**src/rtl/alu_operand_stage.sv**
```systemverilog
// Registered ALU operand selector with valid/ready handshakes.
// Memory-sourced operands stall in WAIT_DATA until mem_valid delivers the data word.
module alu_operand_stage #(
    parameter int unsigned WIDTH    = 16,
    parameter int unsigned IMM_W    = 4,
    parameter int unsigned IMM_SEXT = 0
) (
    input  logic             clk,
    input  logic             rst_n,
    input  logic             flush,
    input  logic             in_valid,
    output logic             in_ready,
    input  logic [2:0]       in_sel,
    input  logic [IMM_W-1:0] in_imm,
    input  logic [WIDTH-1:0] in_sr,
    input  logic [WIDTH-1:0] in_dr,
    input  logic [WIDTH-1:0] in_pc,
    input  logic [WIDTH-1:0] in_offset,
    input  logic             mem_valid,
    input  logic [WIDTH-1:0] mem_data,
    output logic             out_valid,
    input  logic             out_ready,
    output logic [WIDTH-1:0] alu_sr,
    output logic [WIDTH-1:0] alu_dr,
    output logic [2:0]       out_sel
);

    localparam int unsigned SEL_W = 3;

    typedef enum logic {S_IDLE = 1'b0, S_WAIT = 1'b1} state_t;

    state_t             r_state;
    state_t             w_state_nxt;
    logic [SEL_W-1:0]   r_pend_sel;
    logic [WIDTH-1:0]   r_pend_dr;
    logic [WIDTH-1:0]   r_data_hold;
    logic               r_data_ok;
    logic               r_out_valid;
    logic [WIDTH-1:0]   r_alu_sr;
    logic [WIDTH-1:0]   r_alu_dr;
    logic [SEL_W-1:0]   r_out_sel;

    logic [WIDTH-1:0]   w_immx;
    logic               w_out_free;
    logic               w_accept;
    logic               w_is_data;
    logic               w_load_now;
    logic               w_go_wait;
    logic               w_pend_fire;
    logic               w_load;
    logic [WIDTH-1:0]   w_pend_data;
    logic [WIDTH-1:0]   w_nxt_sr;
    logic [WIDTH-1:0]   w_nxt_dr;
    logic [SEL_W-1:0]   w_nxt_sel;

    // (sr, dr) operand pair for a select code
    function automatic logic [2*WIDTH-1:0] f_pair(
        input logic [SEL_W-1:0] sel,
        input logic [WIDTH-1:0] sr,
        input logic [WIDTH-1:0] dr,
        input logic [WIDTH-1:0] pc,
        input logic [WIDTH-1:0] off,
        input logic [WIDTH-1:0] immx,
        input logic [WIDTH-1:0] data
    );
        logic [WIDTH-1:0] zero;
        zero = '0;
        case (sel)
            3'b000:  f_pair = {sr,   dr};
            3'b001:  f_pair = {sr,   zero};
            3'b010:  f_pair = {zero, dr};
            3'b011:  f_pair = {off,  pc};
            3'b100:  f_pair = {zero, pc};
            3'b101:  f_pair = {zero, data};
            3'b110:  f_pair = {immx, dr};
            default: f_pair = {data, dr};
        endcase
    endfunction

    generate
        if (IMM_SEXT != 0) begin : g_sext
            assign w_immx = {{(WIDTH-IMM_W){in_imm[IMM_W-1]}}, in_imm};
        end else begin : g_zext
            assign w_immx = WIDTH'(in_imm);
        end
    endgenerate

    assign w_out_free  = !r_out_valid || out_ready;
    assign in_ready    = (r_state == S_IDLE) && w_out_free && !flush;
    assign w_accept    = in_valid && in_ready;
    assign w_is_data   = in_sel[2] && in_sel[0];
    assign w_pend_data = mem_valid ? mem_data : r_data_hold;

    always_ff @(posedge clk or negedge rst_n) begin
        if (!rst_n) r_state <= S_IDLE;
        else        r_state <= w_state_nxt;
    end

    always_comb begin
        w_state_nxt = r_state;
        if (flush) begin
            w_state_nxt = S_IDLE;
        end else begin
            case (r_state)
                S_IDLE:  if (w_go_wait)   w_state_nxt = S_WAIT;
                S_WAIT:  if (w_pend_fire) w_state_nxt = S_IDLE;
                default: w_state_nxt = S_IDLE;
            endcase
        end
    end

    // Load decisions and the operand pair to capture
    always_comb begin
        w_load_now  = w_accept && (!w_is_data || mem_valid);
        w_go_wait   = w_accept && w_is_data && !mem_valid;
        w_pend_fire = !flush && (r_state == S_WAIT) && (r_data_ok || mem_valid) && w_out_free;
        w_load      = w_load_now || w_pend_fire;
        w_nxt_sel   = in_sel;
        {w_nxt_sr, w_nxt_dr} = f_pair(in_sel, in_sr, in_dr, in_pc, in_offset, w_immx, mem_data);
        if (w_pend_fire) begin
            w_nxt_sel = r_pend_sel;
            {w_nxt_sr, w_nxt_dr} = f_pair(r_pend_sel, '0, r_pend_dr, '0, '0, '0, w_pend_data);
        end
    end

    always_ff @(posedge clk or negedge rst_n) begin
        if (!rst_n) begin
            r_pend_sel  <= '0;
            r_pend_dr   <= '0;
            r_data_hold <= '0;
            r_data_ok   <= 1'b0;
        end else begin
            if (w_go_wait) begin
                r_pend_sel <= in_sel;
                r_pend_dr  <= in_dr;
            end
            if (flush) begin
                r_data_ok <= 1'b0;
            end else if (r_state == S_WAIT) begin
                if (w_pend_fire) begin
                    r_data_ok <= 1'b0;
                end else if (mem_valid) begin
                    r_data_ok   <= 1'b1;
                    r_data_hold <= mem_data;
                end
            end
        end
    end

    // Output register: flush drops, load refills, consume drains
    always_ff @(posedge clk or negedge rst_n) begin
        if (!rst_n) begin
            r_out_valid <= 1'b0;
            r_alu_sr    <= '0;
            r_alu_dr    <= '0;
            r_out_sel   <= '0;
        end else if (flush) begin
            r_out_valid <= 1'b0;
        end else if (w_load) begin
            r_out_valid <= 1'b1;
            r_alu_sr    <= w_nxt_sr;
            r_alu_dr    <= w_nxt_dr;
            r_out_sel   <= w_nxt_sel;
        end else if (r_out_valid && out_ready) begin
            r_out_valid <= 1'b0;
        end
    end

    assign out_valid = r_out_valid;
    assign alu_sr    = r_alu_sr;
    assign alu_dr    = r_alu_dr;
    assign out_sel   = r_out_sel;

endmodule

```
**config.mk**
```make
export PLATFORM = ihp-sg13g2
export DESIGN_NAME = alu_operand_stage
export DESIGN_NICKNAME = d
export VERILOG_FILES = /design/src/rtl/alu_operand_stage.sv
export SDC_FILE = /design/constraint.sdc
export NUM_CORES = 1
export LEC_CHECK = 0
export ABC_AREA = 1
export BUFFER_PORTS_ARGS = -buffer_cell sg13g2_buf_2
export CORE_MARGIN = 20
export CORE_UTILIZATION = 56
export CTS_BUF_LIST = sg13g2_buf_8
export DETAILED_ROUTE_END_ITERATION = 6
export HOLD_SLACK_MARGIN = 0.03
export PLACE_DENSITY = 0.89
export REMOVE_ABC_BUFFERS = 1
export SYNTH_ARGS = -nofsm -noshare
export SYNTH_HDL_FRONTEND = slang
export SYNTH_SLANG_ARGS = --single-unit
export TNS_END_PERCENT = 1
```
**constraint.sdc**
```tcl
create_clock -name clk -period 1 [get_ports clk]
set_input_delay 0.05 -clock clk [delete_from_list [all_inputs] [get_ports clk]]
set_output_delay 0.05 -clock clk [all_outputs]
set_load 0.005 [all_outputs]
```
* After elaboration in Yosys (flattened, before gate mapping)
Cells that the tools add are included.
** Word-level totals
- Bits of input ports :: 93
- Output and inout bits :: 37
- Flip-flop bits (word level) :: 73
- Logic and storage cells :: 70
** Operators by class
- Reductions and logical operators :: 29
- Mux-type cells :: 17
- Bitwise operators :: 3
- Equal/unequal tests :: 12
** Operators by type and width (number)
- $pmux 32 s7 :: 1
- $pmux 32 s3 :: 1
- $mux 16 :: 3
- $eq 3x3->1 const B :: 6
- $eq 3x2->1 const B :: 4
- $logic_and 1x1->1 :: 11
- $mux 1 :: 10
- $eq 3x1->1 const B :: 2
- $logic_not 3->1 :: 2
- $reduce_bool 3->1 :: 2
- $reduce_or 3->1 :: 2
- $logic_not 1->1 :: 4
- $logic_or 1x1->1 :: 4
- $reduce_and 2->1 :: 2
- $mux 3 :: 1
- $not 1->1 :: 3
- $reduce_and 3->1 :: 1
- $pmux 1 s2 :: 1
- $reduce_bool 2->1 :: 1

* Longest topological paths before layout
- Word-level depth :: 10
- Gate-level depth with buffers :: 10
- Depth with buffers taken out :: 10

* Least setup slack after synthesis
Ideal clock, no wire load.
- Path type :: register -> register
- From :: register r_out_valid, in the netlist out_valid
- To :: register r_data_hold[10]
- Clock period less this slack :: 0.937 ns
- Library setup time :: 0.126 ns
- Arrival :: 0.811 ns
- Data required time :: 0.874 ns
- Buffers on the path :: 1
- Path slack :: 0.063 ns
- Cell stages (with the launch flop) :: 10
- Cells stage by stage :: dfrbpq_1 > inv_1 > nor2_2 > nor2_1 > nand2_2 > nand2b_2 > nor2_2 > buf_8 > nand2_2 > o21ai_1
** On the way
- Word-level cells in the longest chain between the ends :: 5
** Ends and longest elaborated chain
- from (decl) :: RTL line 38 : logic r_out_valid;
- from (signal assigned) :: RTL line 153 : r_out_valid <= 1'b0;
- from (signal assigned) :: RTL line 158 : r_out_valid <= 1'b0;
- from (signal assigned) :: RTL line 160 : r_out_valid <= 1'b1;
- $logic_not 1->1 :: RTL line 88 : assign w_out_free = !r_out_valid || out_ready;
- $logic_or 1x1->1 :: RTL line 88
- $logic_and 1x1->1 :: RTL line 116 : w_pend_fire = !flush && (r_state == S_WAIT) && (r_data_ok || mem_valid) && w_out_free;
- $not 1->1 (no source line)
- $reduce_and 3->1 (no source line)
- to (signal assigned) :: RTL line 144 : r_data_hold <= mem_data;
- to (decl) :: RTL line 36 : logic [WIDTH-1:0] r_data_hold;
Every way passes these cells.
A chain may end at the register's enable or synchronous reset.

* Worst setup path in the final report
- From :: register r_out_valid, in the netlist out_valid
- To :: register r_out_sel[1], in the netlist out_sel[1]
** On the way
- Word-level cells in the longest chain between the ends :: 8
- Elaborated cells on any way between the ends :: 10
- Classes of those cells :: mux: 1; reduce/logical: 9
** Ends and longest elaborated chain
- $logic_not 1->1 (*) :: RTL line 88
- $logic_or 1x1->1 (*) :: RTL line 88
- $logic_and 1x1->1 (2 in a row) :: RTL line 89 : assign in_ready = (r_state == S_IDLE) && w_out_free && !flush;
- $logic_and 1x1->1 :: RTL line 90 : assign w_accept = in_valid && in_ready;
- $logic_and 1x1->1 :: RTL line 114 : w_load_now = w_accept && (!w_is_data || mem_valid);
- $logic_or 1x1->1 :: RTL line 117 : w_load = w_load_now || w_pend_fire;
- $reduce_and 2->1 (no source line)
- to (signal assigned) :: RTL line 163 : r_out_sel <= w_nxt_sel;
- to (decl) :: RTL line 41 : logic [SEL_W-1:0] r_out_sel;
Every way passes the cells marked *; elsewhere a longest branch is shown, timed or not.

==> report_table.html <==
<table>
<tr><th>Metric</th><th>Value</th></tr>
<tr><th colspan="2">Timing</th></tr>
<tr><td>Number of max-slew violations in the final report</td><td>0</td></tr>
<tr><td>Final hold violation count</td><td>0</td></tr>
<tr><td>Worst relative slew slack</td><td>0.8882</td></tr>
<tr><td>RSZ-0062 raised after global routing</td><td>true</td></tr>
<tr><td>Final critical-path setup slack</td><td>-0.2352 ns</td></tr>
<tr><td>Post-route minimum period</td><td>1.235 ns</td></tr>
<tr><td>Fin Clk Skew</td><td>0.006443 ns</td></tr>
<tr><td>Number of max-fanout violations in the final report</td><td>1</td></tr>
<tr><td>Final period util</td><td>1.235</td></tr>
<tr><td>Actual slew at the worst max-slew pin</td><td>0.2802 ns</td></tr>
<tr><td>Hold_ws</td><td>0.05699 ns</td></tr>
<tr><td>Max Clock Freq</td><td>0.8096 GHz</td></tr>
<tr><td>Count of final setup violators</td><td>70</td></tr>
<tr><th colspan="2">Power</th></tr>
<tr><td>Clock Power Share</td><td>0.228</td></tr>
<tr><td>Switching component of the power</td><td>2.342 mW</td></tr>
<tr><td>Portion of total power attributed to combinational logic</td><td>0.226</td></tr>
<tr><td>Sequential power share</td><td>0.545</td></tr>
<tr><td>Power density of the placed cells</td><td>813.8 nW/um^2</td></tr>
<tr><td>Cell Int Power</td><td>between 7 and 8 mW</td></tr>
<tr><td>Share of total power consumed by net switching</td><td>0.2503</td></tr>
<tr><td>Worst IR Drop VDD</td><td>between 10 and 15 mV</td></tr>
<tr><td>Static Leak</td><td>slightly above 300 nW</td></tr>
<tr><th colspan="2">Layout</th></tr>
<tr><td>Filler cell count</td><td>roughly 460</td></tr>
<tr><td>Growth of design area from synthesis to finish</td><td>37.11%</td></tr>
<tr><td>Core utilization of the finished layout</td><td>0.8048</td></tr>
<tr><td>Final standard cell area without fillers</td><td>~11,000 um^2</td></tr>
<tr><td>Proportion of layout cells with a drive suffix above 1</td><td>0.3315</td></tr>
<tr><td>N_diodes</td><td>0</td></tr>
<tr><td>Count of placed standard cells in the final layout, fillers left out</td><td>just under 900</td></tr>
<tr><td>Total number of nets in the final design</td><td>978</td></tr>
<tr><th colspan="2">Drt</th></tr>
<tr><td>Count of vias placed by the detailed router</td><td>6,158</td></tr>
<tr><td>Drt total wl</td><td>around 30,000 um</td></tr>
<tr><td>Average wire length per cell after detail routing</td><td>~34 um</td></tr>
<tr><td>Antenna Nets Post-Route</td><td>0</td></tr>
<tr><td>Initial DRC count</td><td>approximately 760</td></tr>
<tr><td>DRC errors left</td><td>0</td></tr>
<tr><td>Avg Vias per Cell</td><td>6.919</td></tr>
<tr><td>Count of TritonRoute iterations in the first routing pass</td><td>4</td></tr>
<tr><th colspan="2">Run status</th></tr>
<tr><td>Outcome</td><td>finished with violations</td></tr>
<tr><td>Failing checks</td><td>fanout limit, setup timing</td></tr>
<tr><th colspan="2">Clock network</th></tr>
<tr><td>Clk slew on worst S/H paths</td><td>roughly 0.030 ns</td></tr>
<tr><td>Worst-skew pair later-pin latency</td><td>roughly 0.23 ns</td></tr>
<tr><td>Number of levels in the clock H-tree</td><td>4</td></tr>
<tr><td>CTS max path bufs</td><td>2</td></tr>
<tr><td>Clock tree sinks</td><td>73</td></tr>
<tr><td>Clock tree from TritonCTS</td><td>built</td></tr>
<tr><td>Clock Root Buffer</td><td>sg13g2_buf_8</td></tr>
<tr><td>Number of clock buffers inserted by TritonCTS</td><td>17</td></tr>
<tr><th colspan="2">Global route</th></tr>
<tr><td>Maximum number of pins on one net before global-route repair</td><td>17</td></tr>
<tr><td>Number of global-route vias before repair</td><td>5,522</td></tr>
<tr><td>Number of antenna violations at the first check in global routing</td><td>0</td></tr>
<tr><td>Global-route usage over all layers</td><td>0.1325</td></tr>
<tr><td>Residual overflow from global routing</td><td>0</td></tr>
<tr><td>First-pass GRT wire length</td><td>39,000 um</td></tr>
<tr><th colspan="2">Logic synthesis</th></tr>
<tr><td>Most area-hungry cell type in the Yosys netlist</td><td>sg13g2_dfrbpq_1</td></tr>
<tr><td>Post-synthesis cell type count</td><td>23</td></tr>
<tr><td>Leading cell types by total area after synthesis</td><td>sg13g2_dfrbpq_1 43%, sg13g2_nand2_1 20%, sg13g2_nor2_1 5.9%</td></tr>
<tr><td>Summed instance area of the synthesized netlist</td><td>between 8000 and 9000 um^2</td></tr>
<tr><td>Cell count after synthesis</td><td>between 600 and 700</td></tr>
<tr><td>Leading cell types by count after synthesis</td><td>232 x sg13g2_nand2_1, 73 x sg13g2_dfrbpq_1, 68 x sg13g2_nor2_1</td></tr>
<tr><td>Number of warnings issued by yosys</td><td>1</td></tr>
<tr><td>Register bit total from synthesis</td><td>73</td></tr>
<tr><td>Area share of the largest cell type after synthesis</td><td>0.4264</td></tr>
<tr><td>Portion of the post-synthesis area used by sequential elements</td><td>0.4264</td></tr>
<tr><td>Ys flop type</td><td>sg13g2_dfrbpq_1</td></tr>
<tr><td>Leading cell type by number of instances after synthesis</td><td>sg13g2_nand2_1</td></tr>
<tr><td>Mean area per synthesized cell</td><td>between 10 and 15 um^2</td></tr>
<tr><th colspan="2">Worst setup path</th></tr>
<tr><td>List of cells traversed by the critical path</td><td>inv_2 -&gt; nor2_2 -&gt; nor2_2 -&gt; nand2_2 -&gt; nand2_2 -&gt; buf_8 -&gt; buf_1 -&gt; nor2_1 -&gt; a21oi_1</td></tr>
<tr><td>Highest fanout seen on the critical path</td><td>7</td></tr>
<tr><td>Critical path required time</td><td>roughly 1.1 ns</td></tr>
<tr><td>Slowest-stage cell, CP</td><td>sg13g2_dfrbpq_1</td></tr>
<tr><td>Reg2Reg Depth</td><td>9</td></tr>
<tr><td>Setup Crit Path Kind</td><td>reg -&gt; reg</td></tr>
<tr><td>Data arrival, critical path</td><td>1.31 ns</td></tr>
<tr><td>Crit path largest cell delay</td><td>between 0.15 and 0.2 ns</td></tr>
<tr><td>Setup crit start kind</td><td>flip-flop</td></tr>
<tr><td>Type of element capturing the critical path</td><td>flip-flop</td></tr>
<tr><th colspan="2">Placement</th></tr>
<tr><td>Area after DPL</td><td>10,080 um^2</td></tr>
<tr><td>Worst setup slack before clock tree synthesis</td><td>-0.1079 ns</td></tr>
<tr><td>Total placed cells including tap cells</td><td>831</td></tr>
<tr><td>Port buffer count</td><td>129</td></tr>
<tr><td>Final estimated routing congestion in global placement</td><td>0.5394</td></tr>
<tr><td>Half-perimeter wire length of the detailed placement result</td><td>~17,000 um</td></tr>
<tr><th colspan="2">Floorplan</th></tr>
<tr><td>Starting utilization of the core area</td><td>0.5870</td></tr>
<tr><td>Area inside the core boundary</td><td>about 14,000 um^2</td></tr>
<tr><td>Die area</td><td>around 26,000 um^2</td></tr>
<tr><td>Number of tap instances</td><td>0</td></tr>
<tr><td>Number of core rows</td><td>31</td></tr>
<tr><td>Number of placed I/O pins</td><td>130</td></tr>
<tr><td>Die width</td><td>approximately 160 um</td></tr>
<tr><td>Height of the die</td><td>~160 um</td></tr>
<tr><th colspan="2">Flow run</th></tr>
<tr><td>Max-cap viol count</td><td>0</td></tr>
<tr><th colspan="2">Worst hold path</th></tr>
<tr><td>Hold Path Cell Cnt</td><td>4</td></tr>
<tr><td>Classification of the worst-slack hold path</td><td>in -&gt; reg</td></tr>
</table>
## final cells by class
class / count / area, um^2 / share of cell area
sequential: 73 / 3583 / 0.3117
inverter: 46 / 283.0 / 0.02462
clock buffer: 17 / 401.0 / 0.03487
multi-input combinational: 484 / 4162 / 0.3620
timing repair buffer: 263 / 3030 / 0.2635
clock inverter: 7 / 38.10 / 0.003314
## worst max-delay path, delay by kind of cell, from the launching register on
family	cells	cell delay, ns
compound gates	1	0.15
flops	1	0.18
buf+inv	3	0.27
simple gates	5	0.49
## logic make-up (layout without fill, tap and decap cells)
logic type             count (synthesis)  count (layout)  share of synthesized area
multiplexers                           1               1                   0.002164
AO/OA/AOI/OAI                         97              97                     0.1114
flip-flops                            73              73                     0.4264
buffers and inverters                 83             333                    0.09758
AND/OR/NAND/NOR                      386             386                     0.3624
## metrics by stage
stage | TNS [ns] | total power [mW]
3_3_place_gp | -0.5494 | 6.656
6_report | -6.566 | 9.357
3_5_place_dp | -3.017 | 6.747
5_1_grt | -9.404 | 9.613
2_1_floorplan | -31.15 | 5.812
4_1_cts | -1.104 | 8.929
## state kept, by name (all words and copies together), names as in the netlist
| register | cells |
|---|---|
| alu_dr | 16 |
| alu_sr | 16 |
| out_sel | 3 |
| out_valid | 1 |
| r_data_hold | 16 |
| r_data_ok | 1 |
| r_pend_dr | 16 |
| r_pend_sel | 3 |
| r_state | 1 |
## cells in the final DEF, fill, tap and decap left out, types with 2 or more instances in the layout
cell type,n
sg13g2_nor3_1,2
sg13g2_dfrbpq_1,69
sg13g2_inv_1,43
sg13g2_a21oi_2,2
sg13g2_buf_16,5
sg13g2_buf_4,7
sg13g2_nand2_2,47
sg13g2_nand3b_1,2
sg13g2_buf_1,50
sg13g2_nand4_1,11
sg13g2_nor2b_1,24
sg13g2_nor2_1,56
sg13g2_inv_2,8
sg13g2_o21ai_1,53
sg13g2_nand3_1,25
sg13g2_nand2_1,200
sg13g2_buf_8,44
sg13g2_dfrbpq_2,4
sg13g2_dlygate4sd3_1,17
sg13g2_buf_2,157
sg13g2_nor2_2,16
sg13g2_a21o_1,15
sg13g2_a21oi_1,27
sg13g2_nor3_2,2
## routing by layer
metal | vias to the layer above | routed length, um | GRT usage
Metal5 | - | 203 | 0.0009423
Metal4 | 32 | 6000 | 0.02869
Metal3 | 765 | 10930 | 0.1798
Metal2 | 2782 | 12850 | 0.3446
Metal1 | 2579 | - | -
## final timing paths
kind                            slack, ns     startpoint       endpoint
worst max-delay path                -0.24      out_valid     out_sel[1]
worst min-delay path                 0.06      out_ready      out_valid
worst max register to register      -0.24      out_valid     out_sel[1]
worst min register to register       0.29  r_pend_dr[10]  r_pend_dr[10]
max in group asynchronous            0.50          rst_n     alu_dr[10]
min in group asynchronous            0.08          rst_n      alu_dr[6]
## timing repair
action,CTS,global route
setup endpoints to repair,67,72
hold buffers,16,1
pin swaps,14,18
setup buffers,9,9
endpoints found under the hold margin,16,1
gates resized for setup,53,52
## power by group through the flow
stage | registers [mW] | logic, mW | clock network, mW
4_1_cts | 5.06 | 1.80 | 2.08
3_5_place_dp | 5.07 | 1.67 | 0
5_1_grt | 5.14 | 2.25 | 2.23
6_report | 5.10 | 2.12 | 2.14
3_3_place_gp | 5.05 | 1.60 | 0
2_1_floorplan | 5.03 | 0.786 | 0
Power figures use the tool's default switching activity.
